$ cat src/rtl/renode_axi_read_arbiter.sv
// Round-robin arbiter sharing one AXI4 read port between several read masters.
// One burst in flight at a time; R beats return to the granted requester.
module renode_axi_read_arbiter #(
   parameter int AddressWidth       = 32,
   parameter int DataWidth          = 32,
   parameter int TransactionIdWidth = 8,
   parameter int NumRequesters      = 4
) (
   input  logic                                       clk,
   input  logic                                       areset,

   input  logic [NumRequesters-1:0]                   s_arvalid,
   output logic [NumRequesters-1:0]                   s_arready,
   input  logic [NumRequesters*TransactionIdWidth-1:0] s_arid,
   input  logic [NumRequesters*AddressWidth-1:0]      s_araddr,
   input  logic [NumRequesters*8-1:0]                 s_arlen,
   input  logic [NumRequesters*3-1:0]                 s_arsize,
   input  logic [NumRequesters*2-1:0]                 s_arburst,

   output logic [NumRequesters-1:0]                   s_rvalid,
   input  logic [NumRequesters-1:0]                   s_rready,
   output logic [TransactionIdWidth-1:0]              s_rid,
   output logic [DataWidth-1:0]                       s_rdata,
   output logic [1:0]                                 s_rresp,
   output logic                                       s_rlast,

   output logic                                       m_arvalid,
   input  logic                                       m_arready,
   output logic [TransactionIdWidth-1:0]              m_arid,
   output logic [AddressWidth-1:0]                    m_araddr,
   output logic [7:0]                                 m_arlen,
   output logic [2:0]                                 m_arsize,
   output logic [1:0]                                 m_arburst,

   input  logic                                       m_rvalid,
   output logic                                       m_rready,
   input  logic [TransactionIdWidth-1:0]              m_rid,
   input  logic [DataWidth-1:0]                       m_rdata,
   input  logic [1:0]                                 m_rresp,
   input  logic                                       m_rlast,

   output logic [$clog2(NumRequesters)-1:0]           grant_id,
   output logic                                       busy,
   output logic                                       len_err
);

   localparam int GW = $clog2(NumRequesters);

   typedef enum logic [1:0] {
      IDLE,
      ADDR,
      DATA
   } state_t;

   state_t        state;
   state_t        state_nxt;

   logic [GW-1:0] rr;
   logic [GW-1:0] pick;
   logic          pick_vld;
   logic [7:0]    arlen_q;
   logic [8:0]    beat_cnt;
   logic          err_seen;

   logic          ar_hs;
   logic          r_hs;
   logic          cnt_eq;
   logic          bad_last;
   logic          bad_over;
   logic          err_now;
   int            gsel;
   int            psel;

   function automatic logic [GW-1:0] rr_idx(input logic [GW-1:0] base,
                                             input int k);
      int j;
      j = int'(base) + k;
      if (j >= NumRequesters) begin
         j = j - NumRequesters;
      end
      return GW'(j);
   endfunction

   // Scan starts just after the last winner, so it has lowest priority.
   always_comb begin
      pick_vld = 1'b0;
      pick     = '0;
      for (int k = 1; k <= NumRequesters; k++) begin
         if (!pick_vld && s_arvalid[rr_idx(rr, k)]) begin
            pick_vld = 1'b1;
            pick     = rr_idx(rr, k);
         end
      end
   end

   always_comb begin
      gsel = int'(grant_id);
      psel = int'(pick);
   end

   always_comb begin
      m_arid    = s_arid[gsel*TransactionIdWidth +: TransactionIdWidth];
      m_araddr  = s_araddr[gsel*AddressWidth +: AddressWidth];
      m_arlen   = s_arlen[gsel*8 +: 8];
      m_arsize  = s_arsize[gsel*3 +: 3];
      m_arburst = s_arburst[gsel*2 +: 2];
   end

   always_comb begin
      s_rid   = m_rid;
      s_rdata = m_rdata;
      s_rresp = m_rresp;
      s_rlast = m_rlast;
   end

   always_comb begin
      ar_hs    = (state == ADDR) && m_arready;
      r_hs     = (state == DATA) && m_rvalid && m_rready;
      cnt_eq   = (beat_cnt == {1'b0, arlen_q});
      bad_last = r_hs && m_rlast && !cnt_eq;
      bad_over = r_hs && !m_rlast && cnt_eq;
      // At most one error report per burst.
      err_now  = (bad_last || bad_over) && !err_seen;
   end

   always_ff @(posedge clk or posedge areset) begin
      if (areset) begin
         state <= IDLE;
      end else begin
         state <= state_nxt;
      end
   end

   always_comb begin
      state_nxt = state;
      unique case (state)
         IDLE: begin
            if (pick_vld) begin
               state_nxt = ADDR;
            end
         end
         ADDR: begin
            if (m_arready) begin
               state_nxt = DATA;
            end
         end
         DATA: begin
            if (r_hs && m_rlast) begin
               state_nxt = IDLE;
            end
         end
         default: state_nxt = IDLE;
      endcase
   end

   always_comb begin
      m_arvalid = 1'b0;
      m_rready  = 1'b0;
      s_arready = '0;
      s_rvalid  = '0;
      busy      = 1'b0;
      unique case (state)
         IDLE: begin
         end
         ADDR: begin
            m_arvalid           = 1'b1;
            s_arready[grant_id] = m_arready;
            busy                = 1'b1;
         end
         DATA: begin
            m_rready           = s_rready[grant_id];
            s_rvalid[grant_id] = m_rvalid;
            busy               = 1'b1;
         end
         default: begin
         end
      endcase
   end

   always_ff @(posedge clk or posedge areset) begin
      if (areset) begin
         grant_id <= '0;
         rr       <= GW'(NumRequesters - 1);
         arlen_q  <= '0;
         beat_cnt <= '0;
         err_seen <= 1'b0;
         len_err  <= 1'b0;
      end else begin
         len_err <= err_now;
         if ((state == IDLE) && pick_vld) begin
            grant_id <= pick;
            arlen_q  <= s_arlen[psel*8 +: 8];
         end
         if (ar_hs) begin
            beat_cnt <= '0;
            err_seen <= 1'b0;
         end else if (r_hs) begin
            if (beat_cnt != 9'd256) begin
               beat_cnt <= beat_cnt + 9'd1;
            end
            if (err_now) begin
               err_seen <= 1'b1;
            end
            if (m_rlast) begin
               rr <= grant_id;
            end
         end
      end
   end

endmodule

$ cat config.mk
export PLATFORM = ihp-sg13g2
export DESIGN_NAME = renode_axi_read_arbiter
export DESIGN_NICKNAME = d
export VERILOG_FILES = /design/src/rtl/renode_axi_read_arbiter.sv
export SDC_FILE = /design/constraint.sdc
export NUM_CORES = 1
export LEC_CHECK = 0
export BUFFER_PORTS_ARGS = -buffer_cell sg13g2_buf_2
export CAP_MARGIN = 20
export CORE_AREA = 20 20 161 136
export CTS_CLUSTER_SIZE = 7
export DETAILED_ROUTE_END_ITERATION = 10
export DIE_AREA = 0 0 181 156
export PLACE_DENSITY_LB_ADDON = 0.08
export SLEW_MARGIN = 10
export SYNTH_ARGS = -nofsm -noshare
export SYNTH_HDL_FRONTEND = slang
export SYNTH_SLANG_ARGS = --single-unit
$ cat constraint.sdc
create_clock -name clk -period 1.4 [get_ports clk]
set_clock_uncertainty 0.1 [all_clocks]
set_input_delay 0.28 -clock clk [delete_from_list [all_inputs] [get_ports clk]]
set_output_delay 0.28 -clock clk [all_outputs]
set_load 0.005 [all_outputs]
$ cat ihp-sg13g2_excerpts/config.mk
# Excerpt of ihp-sg13g2/config.mk
# The design's config.mk overrides what is set with ?=.
export DONT_USE_CELLS += \
sg13g2_lgcp_1 \
sg13g2_sighold \
sg13g2_slgcp_1 \
sg13g2_dfrbp_2
export IO_PLACER_V ?= Metal2
export IO_PLACER_H ?= Metal3
export CORE_MARGIN ?= 17.5
export PLACE_DENSITY ?= 0.65
export MIN_ROUTING_LAYER    ?= Metal2
export MAX_ROUTING_LAYER    ?= Metal5
$ cat ihp-sg13g2_excerpts/tech.lef
# Excerpt of ihp-sg13g2/lef/sg13g2_tech.lef
LAYER Metal2
  TYPE ROUTING ;
  DIRECTION VERTICAL ;
  PITCH 0.48 ;
  WIDTH 0.20 ;
END Metal2
LAYER Metal3
  TYPE ROUTING ;
  DIRECTION HORIZONTAL ;
  PITCH 0.42 ;
  WIDTH 0.20 ;
END Metal3
LAYER Metal4
  TYPE ROUTING ;
  DIRECTION VERTICAL ;
  PITCH 0.48 ;
  WIDTH 0.20 ;
END Metal4
LAYER Metal5
  TYPE ROUTING ;
  DIRECTION HORIZONTAL ;
  PITCH 0.42 ;
  WIDTH 0.20 ;
END Metal5
# Excerpt of ihp-sg13g2/lef/sg13g2_stdcell.lef
SITE CoreSite
  CLASS CORE ;
  SIZE 0.48 BY 3.78 ;
END CoreSite
$ cat ihp-sg13g2_excerpts/setRC.tcl
# Excerpt of ihp-sg13g2/setRC.tcl
# Resistance in kohm and capacitance in pF, per um of wire. Final timing uses extracted values instead.
set_layer_rc -layer Metal2 -resistance 2.53519E-03 -capacitance 1.69121E-04
set_layer_rc -layer Metal3 -resistance 1.54329E-03 -capacitance 1.82832E-04
set_layer_rc -layer Metal4 -resistance 6.31424E-04 -capacitance 1.66454E-04
set_layer_rc -layer Metal5 -resistance 6.84051E-04 -capacitance 8.57431E-05
set_wire_rc -signal -resistance 2.07259E-03 -capacitance 1.73072E-04
set_wire_rc -clock -resistance 2.48603E-03 -capacitance 1.44812E-04
$ cat ihp-sg13g2_excerpts/cells.lib
/* An excerpt, not the whole library; the values are those that the flow read. It holds, for a
   selection of cell families, the type with the most instances after synthesis of run 1. It also
   covers part of the worst setup path after synthesis of run 1. Some of that path's arcs have their
   delay table, with only the index points near the path's slews and loads. Of an arc's conditions,
   only those that set its delay on the path are kept. Everything else is left out. */
/* ihp-sg13g2/lib/sg13g2_stdcell_typ_1p20V_25C.lib */
library (sg13g2_stdcell_typ_1p20V_25C) {
  delay_model : table_lookup;
  capacitive_load_unit (1,pf);
  leakage_power_unit : "1pW";
  time_unit : "1ns";
  voltage_unit : "1V";
  nom_temperature : 25;
  nom_voltage : 1.2;
  operating_conditions (sg13g2_stdcell_typ_1p20V_25C) {
    process : 1;
    temperature : 25;
    voltage : 1.2;
  }
  lu_table_template (TIMING_DELAY_7x7ds1) {
    variable_1 : input_net_transition;
    variable_2 : total_output_net_capacitance;
  }
  cell (sg13g2_a221oi_1) {
    area : 14.5152;
    pin (Y) {
      direction : "output";
      function : "!((A1*A2)+(B1*B2)+C1)";
      timing () {
        related_pin : "B1";
        timing_sense : negative_unate;
        timing_type : combinational;
        when : "(A1 * !A2 * B2 * !C1)";
        cell_rise (TIMING_DELAY_7x7ds1) {
          index_1 ("0.0186, 0.0966");
          index_2 ("0.001, 0.0234");
          values ( \
            "0.0954356, 0.296232", \
            "0.122105, 0.32595" \
          );
        }
      }
    }
    pin (A1) {
      direction : "input";
      capacitance : 0.00296655;
      rise_capacitance : 0.00294125;
      fall_capacitance : 0.00299185;
    }
    pin (A2) {
      direction : "input";
      capacitance : 0.00300247;
      rise_capacitance : 0.00305076;
      fall_capacitance : 0.00295419;
    }
    pin (B1) {
      direction : "input";
      capacitance : 0.00292453;
      rise_capacitance : 0.00291621;
      fall_capacitance : 0.00293285;
    }
    pin (B2) {
      direction : "input";
      capacitance : 0.00302059;
      rise_capacitance : 0.00308525;
      fall_capacitance : 0.00295594;
    }
    pin (C1) {
      direction : "input";
      capacitance : 0.0028559;
      rise_capacitance : 0.00293337;
      fall_capacitance : 0.00277843;
    }
  }
  cell (sg13g2_and2_1) {
    area : 9.072;
    pin (X) {
      direction : "output";
      function : "(A*B)";
      timing () {
        related_pin : "B";
        timing_sense : positive_unate;
        timing_type : combinational;
        cell_fall (TIMING_DELAY_7x7ds1) {
          index_1 ("0.0186, 0.0966");
          index_2 ("0.001, 0.0234");
          values ( \
            "0.0614448, 0.117965", \
            "0.0973659, 0.155017" \
          );
        }
      }
    }
    pin (A) {
      direction : "input";
      capacitance : 0.00254256;
      rise_capacitance : 0.00254437;
      fall_capacitance : 0.00254074;
    }
    pin (B) {
      direction : "input";
      capacitance : 0.00253612;
      rise_capacitance : 0.0025895;
      fall_capacitance : 0.00248274;
    }
  }
  cell (sg13g2_buf_1) {
    area : 7.2576;
    cell_leakage_power : 110.317;
    pin (X) {
      direction : "output";
      function : "A";
    }
    pin (A) {
      direction : "input";
      capacitance : 0.00226339;
      rise_capacitance : 0.00229273;
      fall_capacitance : 0.00223405;
    }
  }
  cell (sg13g2_buf_2) {
    area : 9.072;
    pin (X) {
      direction : "output";
      function : "A";
      timing () {
        related_pin : "A";
        timing_sense : positive_unate;
        timing_type : combinational;
        cell_rise (TIMING_DELAY_7x7ds1) {
          index_1 ("0.0966, 0.174");
          index_2 ("0.001, 0.0468");
          values ( \
            "0.0935084, 0.164723", \
            "0.117733, 0.190429" \
          );
        }
      }
    }
    pin (A) {
      direction : "input";
      capacitance : 0.00261926;
      rise_capacitance : 0.002663;
      fall_capacitance : 0.00257552;
    }
  }
  cell (sg13g2_dfrbpq_1) {
    area : 48.9888;
    cell_leakage_power : 510.516;
    pin (Q) {
      direction : "output";
      function : "IQ";
    }
    pin (CLK) {
      direction : "input";
      capacitance : 0.00276968;
      rise_capacitance : 0.00296935;
      fall_capacitance : 0.00253673;
    }
    pin (D) {
      direction : "input";
      capacitance : 0.00141962;
      rise_capacitance : 0.00140953;
      fall_capacitance : 0.00142972;
    }
    pin (RESET_B) {
      direction : "input";
      capacitance : 0.00508666;
      rise_capacitance : 0.00509659;
      fall_capacitance : 0.00507838;
    }
    ff (IQ,IQN) {
      clear : "RESET_B'";
      clocked_on : "CLK";
      next_state : "D";
    }
  }
  cell (sg13g2_mux2_1) {
    area : 18.144;
    pin (X) {
      direction : "output";
      function : "(!S*A0)+(S*A1)";
      timing () {
        related_pin : "S";
        timing_sense : negative_unate;
        timing_type : combinational;
        when : "(A0 * !A1)";
        cell_fall (TIMING_DELAY_7x7ds1) {
          index_1 ("0.0186, 0.0966");
          index_2 ("0.001, 0.0234");
          values ( \
            "0.138607, 0.204684", \
            "0.171992, 0.237997" \
          );
        }
      }
    }
    pin (A0) {
      direction : "input";
      capacitance : 0.00278055;
      rise_capacitance : 0.00282301;
      fall_capacitance : 0.00273808;
    }
    pin (A1) {
      direction : "input";
      capacitance : 0.00288461;
      rise_capacitance : 0.0029269;
      fall_capacitance : 0.00284232;
    }
    pin (S) {
      direction : "input";
      capacitance : 0.00505031;
      rise_capacitance : 0.00509659;
      fall_capacitance : 0.00500403;
    }
  }
  cell (sg13g2_mux4_1) {
    area : 38.1024;
    cell_leakage_power : 464.975;
    pin (X) {
      direction : "output";
      function : "(A0*(!S0*!S1))+(A1*(S0*!S1))+(A2*(!S0*S1))+(A3*(S0*S1))";
    }
    pin (A0) {
      direction : "input";
      capacitance : 0.0027824;
      rise_capacitance : 0.00282588;
      fall_capacitance : 0.00273892;
    }
    pin (A1) {
      direction : "input";
      capacitance : 0.00275974;
      rise_capacitance : 0.00280055;
      fall_capacitance : 0.00271894;
    }
    pin (A2) {
      direction : "input";
      capacitance : 0.00278105;
      rise_capacitance : 0.0028228;
      fall_capacitance : 0.0027393;
    }
    pin (A3) {
      direction : "input";
      capacitance : 0.00284281;
      rise_capacitance : 0.00288339;
      fall_capacitance : 0.00280222;
    }
    pin (S0) {
      direction : "input";
      capacitance : 0.00824878;
      rise_capacitance : 0.00983066;
      fall_capacitance : 0.0066669;
    }
    pin (S1) {
      direction : "input";
      capacitance : 0.00501805;
      rise_capacitance : 0.0050733;
      fall_capacitance : 0.0049628;
    }
  }
  cell (sg13g2_nand2_1) {
    area : 7.2576;
    cell_leakage_power : 81.2456;
    pin (Y) {
      direction : "output";
      function : "!(A*B)";
    }
    pin (A) {
      direction : "input";
      capacitance : 0.00288593;
      rise_capacitance : 0.00292764;
      fall_capacitance : 0.00284422;
    }
    pin (B) {
      direction : "input";
      capacitance : 0.00297812;
      rise_capacitance : 0.00309603;
      fall_capacitance : 0.0028602;
    }
  }
  cell (sg13g2_nor2_1) {
    area : 7.2576;
    cell_leakage_power : 82.9235;
    pin (Y) {
      direction : "output";
      function : "!(A+B)";
    }
    pin (A) {
      direction : "input";
      capacitance : 0.00304068;
      rise_capacitance : 0.00301218;
      fall_capacitance : 0.00306918;
    }
    pin (B) {
      direction : "input";
      capacitance : 0.00291906;
      rise_capacitance : 0.00299277;
      fall_capacitance : 0.00284534;
    }
  }
}
### Word-level counts from Yosys, hierarchy flattened

Cells that the tools add are included.

| word-level totals | value |
|---|---|
| bits in registers | 25 |
| input bits | 267 |

| operators by class | value |
|---|---|
| $add $sub $neg | 9 |
| multiply operators | 1 |
| magnitude comparators | 10 |
| eq/ne operators | 7 |
| shift operators | 6 |
| multiplexer cells | 39 |
| bitwise gates (word level) | 3 |
| reduce and logical (&&, ||, !) cells | 29 |

Operators by type and width:

| cell | number |
|---|---|
| 128-bit by 8-bit variable part select with 32-bit output | 1 |
| 32-bit by 6-bit variable part select with 8-bit output | 3 |
| 9-bit 2-to-1 mux | 3 |
| 2-bit 2-to-1 mux | 11 |
| 1-bit 2-to-1 mux | 16 |
| 2-bit by 3-bit < comparator with 1-bit output, second input constant | 5 |
| 1-bit logical AND | 13 |
| 12-bit by 5-bit variable part select with 3-bit output | 1 |
| 1-bit binary-select mux with 2-bit select | 5 |
| 9-bit by 1-bit adder with 9-bit output, second input constant | 1 |
| 9-bit by 8-bit equality test with 1-bit output | 1 |
| 3-bit greater-or-equal comparator, second input constant | 3 |
| 9-bit inequality test, second input constant | 1 |
| 4-bit bitwise AND | 2 |
| 4-bit 2-to-1 mux | 2 |
| 8-bit by 4-bit variable part select with 2-bit output | 1 |
| 2-bit by 1-bit subtractor with 2-bit output, second input constant | 4 |
| 2-bit by 2-bit adder with 3-bit output, second input constant | 2 |
| 1-bit logical NOT | 6 |
| 2-bit case mux with 3 select lines | 1 |
| 3-bit AND reduction | 2 |
| 2-bit nonzero test | 3 |
| 2-bit by 3-bit adder with 4-bit output, second input constant | 1 |
| 4-bit by 3-bit greater-or-equal comparator with 1-bit output, second input constant | 1 |
| other kinds (13) | 15 |

### Logic depth before layout (Yosys ltp)

Gate-level depths: netlist of run 1.

| depth | value |
|---|---|
| depth after elaboration | 17 |
| gate-level depth with buffers | 8 |

### Least setup slack after synthesis of run 1

OpenSTA, ideal clock, no wires.

| timing | value |
|---|---|
| kind | input to register |
| from | input port s_arvalid[1] |
| to | register arlen_q[1] |
| arrival | 1126 ps |
| data required time | 1180 ps |
| setup slack | 53 ps |
| stages | 8 |
| path through | and2_1 -> nand2b_1 -> a221oi_1 -> buf_2 -> buf_4 -> mux2_1 -> a22oi_1 -> nand2_1 |

| between the ends | value |
|---|---|
| longest elaborated chain between the ends | 13 |
| elaborated cells on any way between the ends | 24 |
| classes of those cells | 1 x shift; 16 x mux; 7 x reduce/logical |

Ends and longest elaborated chain:

| element | line | RTL |
|---|---|---|
| start: declaration | 12 | `input logic [NumRequesters-1:0] s_arvalid,` |
| 1-bit binary-select mux with 2-bit select | 89 | `if (!pick_vld && s_arvalid[rr_idx(rr, k)]) begin` |
| 1-bit 2-to-1 mux (not written as such) | 89 |  |
| 1-bit 2-to-1 mux | 89 |  |
| 1-bit logical NOT | 89 |  |
| 1-bit logical AND | 89 |  |
| 1-bit 2-to-1 mux | 89 |  |
| 1-bit logical NOT | 89 |  |
| 1-bit logical AND | 89 |  |
| 1-bit 2-to-1 mux | 89 |  |
| 1-bit logical NOT | 89 |  |
| 1-bit logical AND | 89 |  |
| 2-bit 2-to-1 mux or 1-bit 2-to-1 mux (tied branches) | 89 |  |
| 32-bit by 6-bit variable part select with 8-bit output or 1-bit logical AND (tied branches) | 192, 190 |  |
| end signal: assignment | 192 | `arlen_q <= s_arlen[psel*8 +: 8];` |
| end: declaration | 61 | `logic [7:0] arlen_q;` |

Several ways; a longest one is shown, not always the timed one. The select of a mux whose other input is x is not followed.
A chain may end at the register's enable or synchronous reset.

### Final worst setup path of run 1

| timing | value |
|---|---|
| from | input port s_arvalid[1] |
| to | register arlen_q[0] |

The elaborated chain is that of the path after synthesis.

### The excerpt's cells in the synthesized netlist of run 1

Instances and area:

| cell | number | area (sq um) |
|---|---|---|
| buf_1 | 58 | 420.9 |
| mux4_1 | 54 | 2057.5 |
| nand2_1 | 32 | 232.2 |
| dfrbpq_1 | 25 | 1224.7 |
| nor2_1 | 17 | 123.4 |
| mux2_1 | 16 | 290.3 |
| buf_2 | 6 | 54.4 |
| and2_1 | 4 | 36.3 |
| a221oi_1 | 2 | 29.0 |
| types not in the excerpt (20) | 71 | 796.2 |
| all cells | 285 | 5265.1 |

### Cell delays on the worst setup path before layout of run 1

OpenSTA, ideal clock, no wires.

| launch | value |
|---|---|
| kind | input to register |
| arrival at the input port | 0.2800 ns |

Arc by arc:

| cell | pins | edges | input slew (ns) | load capacitance (pF) | arc delay (ns) | output arrival (ns) |
|---|---|---|---|---|---|---|
| and2_1 | B->X | fall->fall | 0.0000 | 0.0052 | 0.0633 | 0.3433 |
| nand2b_1 | A_N->Y | fall->fall | 0.0276 | 0.0029 | 0.0746 | 0.4180 |
| a221oi_1 | B1->Y | fall->rise | 0.0332 | 0.0027 | 0.1154 | 0.5334 |
| buf_2 | A->X | rise->rise | 0.1046 | 0.0395 | 0.1560 | 0.6894 |
| buf_4 | A->X | rise->rise | 0.0910 | 0.0494 | 0.1497 | 0.8391 |
| mux2_1 | S->X | rise->fall | 0.0668 | 0.0030 | 0.1650 | 1.0041 |
| a22oi_1 | B2->Y | fall->rise | 0.0346 | 0.0031 | 0.0671 | 1.0713 |
| nand2_1 | B->Y | rise->fall | 0.0755 | 0.0014 | 0.0550 | 1.1262 |

| end of the path | value |
|---|---|
| arrival | 1.1262 ns |
| data required time | 1.1795 ns |
| setup slack | 0.0533 ns |

==> results of run 1 <==
power breakdown:
| group | switching (W) | internal [W] |
|---|---|---|
| registers | 0.000130 | 0.00129 |
| clock network | 0.000179 | 0.000270 |
| logic | 0.00147 | 0.00250 |
| total | 0.00177 | 0.00406 |
cells by family (layout without fill, tap and decap cells):
| group | count (synthesis) | count (layout) |
|---|---|---|
| XOR/XNOR | 16 | 16 |
| flip-flops | 25 | 25 |
| AO/OA/AOI/OAI | 22 | 22 |
| multiplexers | 70 | 70 |
| buffers and inverters | 69 | 354 |
| AND/OR/NAND/NOR | 83 | 83 |
cell usage in the layout (no fill, tap or decap), types with 2 or more instances in the layout:
cell and n:
sg13g2_buf_2 299, sg13g2_mux4_1 54, sg13g2_nand2_1 30, sg13g2_buf_1 24, sg13g2_dfrbpq_1 23, sg13g2_buf_8 19
sg13g2_nor2_1 17, sg13g2_mux2_1 16, sg13g2_xnor2_1 11, sg13g2_a22oi_1 8, sg13g2_nand3_1 8, sg13g2_buf_4 7
sg13g2_o21ai_1 6, sg13g2_nand2b_1 5, sg13g2_inv_1 5, sg13g2_xor2_1 5, sg13g2_and2_1 4, sg13g2_a21oi_1 4
sg13g2_or2_1 3, sg13g2_nor4_1 3, sg13g2_nor3_1 3, sg13g2_a221oi_1 2, sg13g2_nor2_2 2, sg13g2_nand2_2 2
sg13g2_a21o_1 2, sg13g2_dfrbpq_2 2
cell usage after synthesis:
cell type and number:
sg13g2_nand2_1 32, sg13g2_nor2_1 17, sg13g2_nor2b_1 2, sg13g2_nor2_2 2
sg13g2_nand2b_1 5, sg13g2_buf_2 6, sg13g2_buf_8 1, sg13g2_buf_4 2
sg13g2_nor4_1 3, sg13g2_and3_1 1, sg13g2_o21ai_1 6, sg13g2_mux2_1 16
sg13g2_or2_1 3, sg13g2_a22oi_1 8, sg13g2_a221oi_1 2, sg13g2_a21o_1 2
sg13g2_xnor2_1 11, sg13g2_xor2_1 5, sg13g2_and2_1 4, sg13g2_inv_1 2
sg13g2_nor3_2 1, sg13g2_dfrbpq_1 25, sg13g2_a21oi_1 4, sg13g2_nand3_1 8
sg13g2_nor3_1 3, sg13g2_or3_1 1, sg13g2_mux4_1 54, sg13g2_nand4_1 1
sg13g2_buf_1 58
layout make-up:
| cell class | count | area [µm²] | area share, % |
|---|---|---|---|
| flip-flops and latches | 25 | 1230 | 15.0 |
| inverters | 2 | 10.9 | 0.133 |
| multi-input cells | 191 | 3510 | 42.8 |
| clock inverters | 3 | 16.3 | 0.199 |
| clock buffers | 5 | 118 | 1.44 |
| repair buffers | 344 | 3320 | 40.4 |
metrics by stage:
step | util [%] | setup TNS [ns]
after floorplan | - | 0
after global placement | 51.4 | -0.525
after detailed placement | 51.4 | -0.751
after CTS | 52.6 | 0
after global routing | 53.2 | -0.00894
final | 53.2 | 0
registers in the layout (all words and copies together), names as in the netlist:
register  flops
len_err       1
rr            2
beat_cnt      9
arlen_q       8
err_seen      1
state         2
grant_id      2
metal layers:
| layer | part of all wire [%] | up-vias | wire length [µm] | GRT usage, % |
|---|---|---|---|---|
| Metal4 | 2.0 | 0 | 449 | 0.441 |
| Metal1 | - | 1684 | - | - |
| Metal3 | 44 | 69 | 10100 | 17.2 |
| Metal2 | 54 | 1583 | 12500 | 26.3 |
| Metal5 | 0 | - | 0 | 0 |
worst register-to-register path, delay by kind of cell, from the launching register on:
kind / cells / stage delay [ns]
AO/OA/AOI/OAI: 2 / 0.28
AND/OR/NAND/NOR: 3 / 0.22
flip-flops: 1 / 0.17
multiplexers: 1 / 0.17
buffers and inverters: 2 / 0.28
worst paths after layout:
path	startpoint	endpoint	slack (ns)	cells after the start
worst max-delay path	s_arvalid[1]	arlen_q[0]	0.04	9
worst min-delay path	err_seen	len_err	0.16	1
worst max register to register	rr[0]	arlen_q[0]	0.05	8
worst min register to register	err_seen	len_err	0.16	1
max in group asynchronous	areset	arlen_q[7]	0.53	3
min in group asynchronous	areset	beat_cnt[8]	0.41	2
repair_timing:
| item | CTS | global route |
|---|---|---|
| cloned | 0 | 0 |
| pin swaps | 0 | 5 |
| setup buffers | 0 | 3 |
| endpoints found under the setup margin | 44 | 31 |
| resized for setup | 9 | 12 |
==> flow_summary.toml, run 1 <==
[sta]
drv_fanout = 0
finalHoldViolations = 0
hold-worst-slack_ns = 0.161
worstMarginPinSlew_ns = 0.284
final.min_clock_period_ns = 1.36
grt_setup_unrepaired = "true"
fmax_ghz = 0.735
slew_headroom_pct = 88.7
setup_slack_ns = 0.0388
setup_viol = 0
timing.final.crit_share_pct = 97.2
drv_slew = 0

[power_and_ir_drop]
leakagePower_nw = 510
p_per_area_mw_per_mm2 = 711
post-layout-total-power_w = 0.00584
max-vdd-ir-drop_mv = 18.4

[placed_design]
placement.io_buffers = 292
pre_cts_slack_ns = -0.114
place.gp.congestion = 0.661
place.detailed.instances = 559
dpl_cell_area_mm2 = 0.00793
detailed_placer_s_ending_hpwl_um = 21000

[synth]
yosys.area_share.xor_xnor_pct = 4.41
postSynthNetCount = 552
synth_comb_area_leader = "multiplexers"
synth_area_leaders = "sg13g2_mux4_1 39%, sg13g2_dfrbpq_1 23%, sg13g2_buf_1 8.0%"
synth.yosys.seq_area_share_pct = 23.3
number_of_synthesized_register_bits = 25
synth_area_leader_cell = "sg13g2_mux4_1"
post_synth_inst_count = 285
synth_area_mm2 = 0.00527
synth_top_area_share_pct = 39.1
count_of_different_cell_masters_after_synthesis = 29
yosys.area_share.simple_pct = 13.1
synthesis.yosys.warnings = 1
compound_gate_fraction_of_synth_area_pct = 4.41
synth.avg_cell_area_um2 = 18.5
synth.area.mux_share_pct = 44.6

[clock_network]
cts_buffers = 5
number_of_sinks_on_the_clock_net = 25
clock_tree.buffer_depth = 2
worst_skew_pair.late_latency_ns = 0.14
clkTransAtPathRegs_ns = 0.03
root_buffer = "sg13g2_buf_8"
hold_bufs_at_cts = 0
clock_tree_from_tritoncts = "done"
cts_htree_levels = 2

[floorplanning]
io-pin-count = 377
die_h_um = 156
num_tap_cells = 0
core.rowCount = 29
core-area_mm2 = 0.0154
die-width_um = 181
start_util_pct = 34.2
dieArea_mm2 = 0.0282

[worst_setup_path]
critPathMaxFanout = 7
path_cells = "buf_8 -> and2_1 -> nand2b_1 -> a221oi_1 -> buf_4 -> buf_1 -> mux2_1 -> a22oi_1 -> nand2_1"
critical_path.top_delay_family = "buffers and inverters"
timing_worst_setup_path_type = "input pin to flop"
cp.required_ns = 1.33
cp_slowest_stage_delay_ns = 0.20
arrival_ns = 1.29
start_kind = "input pin"
timing.critical_path.to_type = "flop"
cp.buffers_inverters = 3
critical_path.slowest_cell = "sg13g2_a221oi_1"

[global_route]
track_usage_pct = 10.7
antenna_found_initial = 0
first_global_vias = 3734
wire_length_of_the_first_global_routing_pass_um = 31700
grt-ovfl-total = 0
grt_max_degree = 9

[layout]
finish.instance_area_mm2 = 0.00820
final.fill_count = 912
final_nets = 836
area_growth_syn_to_layout_pct = 55.8
antenna_cells = 0
layout-drive-gt1-share_pct = 58.4
post_route_insts_no_fill = 570

[drt]
postRouteAntennaNets = 0
route.vias.total = 3336
first_pass_iters = 4
wl_per_cell_um = 40.3
drt_iter0_drc = 160
post_drt_via_cell_ratio = 5.85
detail_route.wirelength_um = 23000
drcViolationCount = 0

[outcome]
status = "finished, final reports clean"

[flow_run]
cap_violations = 0

[min_path]
worst_min_delay_path_category = "flop to flop"
(Power assumes the default switching activity.)
==> run 2: changes to the inputs <==
--- a/config.mk
+++ b/config.mk
@@ -5,12 +5,13 @@
 export SDC_FILE = /design/constraint.sdc
 export NUM_CORES = 1
 export LEC_CHECK = 0
+export ABC_AREA = 1
 export BUFFER_PORTS_ARGS = -buffer_cell sg13g2_buf_2
 export CAP_MARGIN = 20
-export CORE_AREA = 20 20 161 136
+export CORE_AREA = 20 20 162 137
 export CTS_CLUSTER_SIZE = 7
 export DETAILED_ROUTE_END_ITERATION = 10
-export DIE_AREA = 0 0 181 156
+export DIE_AREA = 0 0 182 157
 export PLACE_DENSITY_LB_ADDON = 0.08
 export SLEW_MARGIN = 10
 export SYNTH_ARGS = -nofsm -noshare
==> run 2 against run 1 <==
  * The flow now finishes with violations (setup timing)
  * Non-clock buffer count is 43 higher
  * Register-to-register slack worse by 0.07 ns
  * Final cell count is 45% higher
  * Flip-flop and latch count stayed put
  * Synthesized cell count is 77% higher
  * Sequential share of layout area is 1.5 points lower
==> flow_summary.toml, run 2 <==
[outcome]
status = "finished, violations left"
violations = "setup timing"

[worst_setup_path]
arrival_ns = 1.05
cp_slowest_stage_delay_ns = 0.22
rrSetupSlack_ns = -0.02
timing.critical_path.to_type = "primary output"
cp.buffers_inverters = 5
path_cells = "buf_2 -> nor2_2 -> buf_8 -> buf_16 -> buf_16 -> a22oi_1 -> nand2_1 -> buf_2"
timing_worst_setup_path_type = "flop to primary output"
critical_path.top_delay_family = "buffers and inverters"
cp.required_ns = 1.02
critical_path.slowest_cell = "sg13g2_dfrbpq_2"
start_kind = "flop"
critPathMaxFanout = 6

[placed_design]
placement.io_buffers = 292
place.gp.congestion = 0.683
detailed_placer_s_ending_hpwl_um = 23000

[clock_network]
worst_skew_pair.late_latency_ns = 0.14
root_buffer = "sg13g2_buf_8"
cts_htree_levels = 2
cts_buffers = 5
clkTransAtPathRegs_ns = 0.03
hold_bufs_at_cts = 0
number_of_sinks_on_the_clock_net = 25
clock_tree.buffer_depth = 2
clock_tree_from_tritoncts = "done"

[sta]
finalHoldViolations = 0
setup_slack_ns = -0.0307
drv_slew = 0
grt_setup_unrepaired = "true"
final.min_clock_period_ns = 1.43
drv_fanout = 0
worstMarginPinSlew_ns = 0.232
setup_viol = 6
fmax_ghz = 0.699
slew_headroom_pct = 90.8
sum_of_negative_setup_slack_ns = -0.0900
timing.final.crit_share_pct = 102

[global_route]
grt-ovfl-total = 0
first_global_vias = 4679
track_usage_pct = 11.6
antenna_found_initial = 0
wire_length_of_the_first_global_routing_pass_um = 35800
grt_max_degree = 9

[floorplanning]
num_tap_cells = 0
dieArea_mm2 = 0.0286
start_util_pct = 34.5
io-pin-count = 377
core-area_mm2 = 0.0161
die_h_um = 157
core.rowCount = 30
die-width_um = 182

[power_and_ir_drop]
internal_power_w = 0.00452
reported_net_switching_power_w = 0.00303
leakagePower_nw = 504
part_of_the_total_power_dissipated_in_sequential_elements_pct = 18.9
combPwrFrac_pct = 75.2
sw_frac_of_total_pct = 40.2
max-vdd-ir-drop_mv = 21.7
p_clk_share_pct = 6.0
p_per_area_mw_per_mm2 = 826

[layout]
finish.utilization_pct = 56.9
multi_input_comb_area_mm2 = 0.00336
mostFrequentLayoutCells = "304 x sg13g2_buf_2, 108 x sg13g2_a22oi_1, 101 x sg13g2_nand2_1"
area_growth_syn_to_layout_pct = 64.8
layout-drive-gt1-share_pct = 49.7
number_of_flip_flops_in_the_largest_register = 9
largest-register = "beat_cnt"
regArea_mm2 = 0.00123
layout.cells.most_common = "sg13g2_buf_2"
antenna_cells = 0
final.fill_count = 981
layout_top_registers = "beat_cnt: 9 flops, arlen_q: 8 flops"
final_nets = 1091

[synth]
count_of_different_cell_masters_after_synthesis = 28
synth_top_flop_cell = "sg13g2_dfrbpq_1"
synth_area_mm2 = 0.00554
synthesis.yosys.warnings = 1
postSynthNetCount = 772
synth.yosys.seq_area_share_pct = 22.1
synth_top_area_share_pct = 22.1
yosysMostFrequentCell = "sg13g2_a22oi_1"
post_synth_inst_count = 505
netlist_top_cells_count = "108 x sg13g2_a22oi_1, 103 x sg13g2_nand2_1, 65 x sg13g2_buf_1"
synth.avg_cell_area_um2 = 11.0
synth_area_leaders = "sg13g2_dfrbpq_1 22%, sg13g2_a22oi_1 21%, sg13g2_nand2_1 13%"
number_of_synthesized_register_bits = 25
synth_area_leader_cell = "sg13g2_dfrbpq_1"

[drt]
detail_route.wirelength_um = 25800
drt_iter0_drc = 195
wl_per_cell_um = 31.3
route.vias.total = 4708
postRouteAntennaNets = 0
first_pass_iters = 5
drcViolationCount = 0
post_drt_via_cell_ratio = 5.71

[min_path]
worst_min_delay_path_category = "flop to flop"

[flow_run]
cap_violations = 0
==> run 2: cell count changes after synthesis, moves of 10 or more <==
cell | previous run | this run
sg13g2_a22oi_1 | 8 | 108
sg13g2_nand2_1 | 32 | 103
sg13g2_mux4_1 | 54 | 0
sg13g2_inv_1 | 2 | 47
sg13g2_nand2_2 | 0 | 26
sg13g2_o21ai_1 | 6 | 24
sg13g2_mux2_1 | 16 | 0
sg13g2_nand3_1 | 8 | 18
sg13g2_nor2_2 | 2 | 12
==> run 2: final timing paths <==
path,from,to,cells past startpoint
setup reg to reg,rr[0],arlen_q[4],13
setup / recovery,grant_id[1],m_araddr[29],8
max in group asynchronous,areset,beat_cnt[6],3
hold / removal,err_seen,err_seen,2
min in group asynchronous,areset,grant_id[1],2
hold reg to reg,err_seen,err_seen,2
==> run 2: kinds of logic (layout without fill, tap and decap cells) <==
family / count (synthesis) / in the layout / share of synthesized area (%)
AOI/OAI and AO/OA: 143 / 143 / 27.0
and+or+nand+nor: 204 / 204 / 31.0
xor gates and xnor gates: 8 / 8 / 2.10
buffers and inverters: 125 / 445 / 17.7
DFF: 25 / 25 / 22.1
==> run 2: power by group through the flow <==
stage	Combinational, W	Clock [W]	Sequential (W)
2_1_floorplan	0.00271	0	0.00140
3_3_place_gp	0.00463	0	0.00143
3_5_place_dp	0.00471	0	0.00143
4_1_cts	0.00493	0.000458	0.00142
5_1_grt	0.00614	0.000481	0.00144
6_report	0.00568	0.000451	0.00142
==> run 2: timing repair <==
item                                    CTS  global route
pin swaps                                 1            27
setup buffers                             3            19
endpoints found under the setup margin   57            75
resized for setup                        26            56
==> run 2: metrics by stage <==
| step | std cells | setup slack (ns) | hold slack (ns) | power, W | cell area, µm² |
|---|---|---|---|---|---|
| 2_1_floorplan | 505 | 0.109 | 0.172 | 0.00411 | 5540 |
| 3_3_place_gp | 795 | 0.00230 | 0.187 | 0.00606 | 8250 |
| 3_5_place_dp | 795 | -0.0427 | 0.190 | 0.00614 | 8250 |
| 4_1_cts | 806 | -0.00913 | 0.191 | 0.00681 | 8560 |
| 5_1_grt | 825 | -0.116 | 0.211 | 0.00806 | 9140 |
| 6_report | 825 | -0.0307 | 0.199 | 0.00755 | 9140 |
==> run 2: tightest hold or removal path: stages (launching register included) <==
cell and delay, ns:
sg13g2_dfrbpq_1 0.18, sg13g2_inv_1 0.03, sg13g2_a21oi_1 0.05
==> run 2: cell type report <==
| cell class | instances | area share [%] |
|---|---|---|
| inverters | 50 | 3.22 |
| multi-input cells | 355 | 36.8 |
| clock buffers | 5 | 1.29 |
| clock inverters | 3 | 0.179 |
| flip-flops and latches | 25 | 13.5 |
| repair buffers | 387 | 45.1 |
==> run 2: per-layer routing <==
| layer | track usage [%] | wire length, µm | vias to the layer above |
|---|---|---|---|
| Metal2 | 29.0 | 13000 | 2165 |
| Metal3 | 18.3 | 11400 | 194 |
| Metal5 | 0 | 0 | - |
| Metal1 | - | - | 2349 |
| Metal4 | 0.584 | 1430 | 0 |
==> run 3: changes to the inputs <==
--- a/config.mk
+++ b/config.mk
@@ -8,10 +8,10 @@
 export ABC_AREA = 1
 export BUFFER_PORTS_ARGS = -buffer_cell sg13g2_buf_2
 export CAP_MARGIN = 20
-export CORE_AREA = 20 20 162 137
+export CORE_AREA = 20 20 151 128
 export CTS_CLUSTER_SIZE = 7
 export DETAILED_ROUTE_END_ITERATION = 10
-export DIE_AREA = 0 0 182 157
+export DIE_AREA = 0 0 171 148
 export PLACE_DENSITY_LB_ADDON = 0.08
 export SLEW_MARGIN = 10
 export SYNTH_ARGS = -nofsm -noshare
==> constraint.sdc (replaced) <==
create_clock -name clk -period 1.8 [get_ports clk]
set_clock_uncertainty 0.1 [all_clocks]
set_input_delay 0.36 -clock clk [delete_from_list [all_inputs] [get_ports clk]]
set_output_delay 0.36 -clock clk [all_outputs]
set_load 0.005 [all_outputs]
==> run 3 against run 2 <==
  * The flow now finishes without violations
  * Sequential power decreased by 22%
  * Worst hold slack worse by 0.0017 ns
  * Clock-buffer cell count stayed put
  * Clock power fell by 48%
  * Via count rose by 1.4%
  * Worst setup slack improved by 0.14 ns
  * Core utilization rose by 3.4 points
  * Final area shrank 12%
  * Critical path depth decreased by 1
  * Die area is 11% lower
  * Flip-flop and latch count stayed put
  * First-iteration DRC count rose by 36%
  * Highest routed layer is now Metal5
==> flow_summary.toml, run 3 (same netlist as run 2, synthesis figures left out) <==
[worst_setup_path]
cp_slowest_stage_delay_ns = 0.24
critical_path.reg2reg.endpoint = "arlen_q[6]"
rr_startpoint = "rr[0]"
worst-r2r-cell-count = 15
timing_worst_setup_path_type = "flop to primary output"
cp_common_cell = "sg13g2_buf_2"
critical_path.slowest_cell = "sg13g2_dfrbpq_2"
arrival_ns = 1.23
rrSetupSlack_ns = 0.20
timing.critical_path.to_type = "primary output"
critPathMaxFanout = 8
cp.required_ns = 1.34
path_cells = "inv_1 -> nor2_2 -> buf_2 -> buf_1 -> a22oi_1 -> nand2_1 -> buf_2"
start_kind = "flop"
critPathLaunch = "grant_id[0]"

[floorplanning]
io-pin-count = 377
start_util_pct = 41.6
die-width_um = 171
dieArea_mm2 = 0.0253
num_tap_cells = 0
core-area_mm2 = 0.0133
core.rowCount = 27
die_h_um = 148

[layout]
layout.cells.most_common = "sg13g2_buf_2"
antenna_cells = 0
final_nets = 1051
finish.instance_area_mm2 = 0.00804
mostFrequentLayoutCells = "311 x sg13g2_buf_2, 108 x sg13g2_a22oi_1, 103 x sg13g2_nand2_1"
multi_input_comb_area_mm2 = 0.00334
number_of_flip_flops_in_the_largest_register = 9
layout-drive-gt1-share_pct = 46.2
area_growth_syn_to_layout_pct = 45.1
regArea_mm2 = 0.00123
largest-register = "beat_cnt"
layout_top_registers = "beat_cnt: 9 flops, arlen_q: 8 flops"
final.fill_count = 803

[clock_network]
hold_bufs_at_cts = 0
number_of_sinks_on_the_clock_net = 25
worst_skew_pair.late_latency_ns = 0.20
clock_tree_from_tritoncts = "done"
cts_buffers = 5
cts_htree_levels = 2
root_buffer = "sg13g2_buf_4"
clkTransAtPathRegs_ns = 0.05
clock_tree.buffer_depth = 2

[drt]
drcViolationCount = 0
first_pass_iters = 4
route.vias.total = 4776
post_drt_via_cell_ratio = 6.08
postRouteAntennaNets = 0
drt_iter0_drc = 265
detail_route.wirelength_um = 25700
wl_per_cell_um = 32.7

[sta]
final.min_clock_period_ns = 1.69
hold-worst-slack_ns = 0.197
drv_fanout = 0
slew_headroom_pct = 90.3
setup_viol = 0
drv_slew = 0
worstMarginPinSlew_ns = 0.242
timing.final.crit_share_pct = 93.8
fmax_ghz = 0.592
sum_of_negative_setup_slack_ns = 0
finalHoldViolations = 0
grt_setup_unrepaired = "false"

[flow_run]
cap_violations = 0

[outcome]
status = "finished, final reports clean"

[min_path]
min_delay_worst_endpoint = "rr[0]"
worst_min_delay_path_category = "flop to flop"
min_path_cells = 2
holdCritStartpoint = "rr[0]"

[placed_design]
dpl_cell_area_mm2 = 0.00793
detailed_placer_s_ending_hpwl_um = 23000
placement.io_buffers = 292
place.gp.congestion = 0.694

[power_and_ir_drop]
p_per_area_mw_per_mm2 = 593
leakagePower_nw = 378
max-vdd-ir-drop_mv = 20.8

[global_route]
track_usage_pct = 13.1
first_global_vias = 4639
wire_length_of_the_first_global_routing_pass_um = 35800
grt-ovfl-total = 0
grt_max_degree = 9
antenna_found_initial = 0
==> run 3: cell types whose count changed in the layout (fill, tap and decap cells not counted), moves of 4 or more <==
cell and delta:
sg13g2_buf_1 -4, sg13g2_buf_16 -6, sg13g2_buf_2 +7, sg13g2_buf_4 -5, sg13g2_buf_8 -32, sg13g2_nor2_1 +4
sg13g2_nor2_2 -4
==> run 3: final cells by class <==
type                    count  area share [%]
inverters                  50            3.59
repair buffers            347            38.5
flip-flops and latches     25            15.3
clock inverters             3           0.203
multi-input cells         355            41.5
clock buffers               5           0.903
==> run 3: layer usage <==
metal | vias to the layer above | global-route usage (%) | routed length [µm]
Metal1 | 2264 | - | -
Metal2 | 2265 | 32.2 | 13000
Metal3 | 235 | 20.6 | 11200
Metal4 | 12 | 0.578 | 1310
Metal5 | - | 0.184 | 172
==> run 3: timing repair <==
action / CTS / global route
endpoints found under the setup margin: 0 / 46
setup buffers: 0 / 0
resized for setup: 0 / 10
==> run 3: worst max path at each step <==
| stage | to | slack [ns] | cells past startpoint |
|---|---|---|---|
| after CTS | m_araddr[22] | 0.008 | 7 |
| after floorplan | arlen_q[4] | 0.43 | 14 |
| after global routing | m_araddr[26] | 0.01 | 7 |
| after global placement | arlen_q[7] | 0.24 | 15 |
| final | m_araddr[26] | 0.11 | 7 |
| after detailed placement | arlen_q[6] | 0.16 | 15 |
==> run 3: through the flow <==
| step | setup slack [ns] | cells | power [W] | util, % |
|---|---|---|---|---|
| 3_3_place_gp | 0.237 | 777 | 0.00439 | 59.5 |
| 6_report | 0.111 | 785 | 0.00476 | 60.3 |
| 5_1_grt | 0.0101 | 785 | 0.00511 | 60.3 |
| 4_1_cts | 0.00818 | 785 | 0.00472 | 60.2 |
| 2_1_floorplan | 0.430 | 505 | 0.00320 | - |
| 3_5_place_dp | 0.162 | 777 | 0.00448 | 59.5 |
==> run 3: critical path: cells and delay by family, from the launching register on <==
kind,cells,cell delay (ns)
buffers and inverters,4,0.48
DFF,1,0.24
and+or+nand+nor,2,0.20
AOI/OAI and AO/OA,1,0.11
==> run 3: report_power, final <==
group / internal (W) / total (W) / switching, W
Combinational: 0.00146 / 0.00342 / 0.00196
Clock: 0.000108 / 0.000236 / 0.000128
Sequential: 0.00101 / 0.00111 / 0.0000978
Total: 0.00258 / 0.00476 / 0.00218
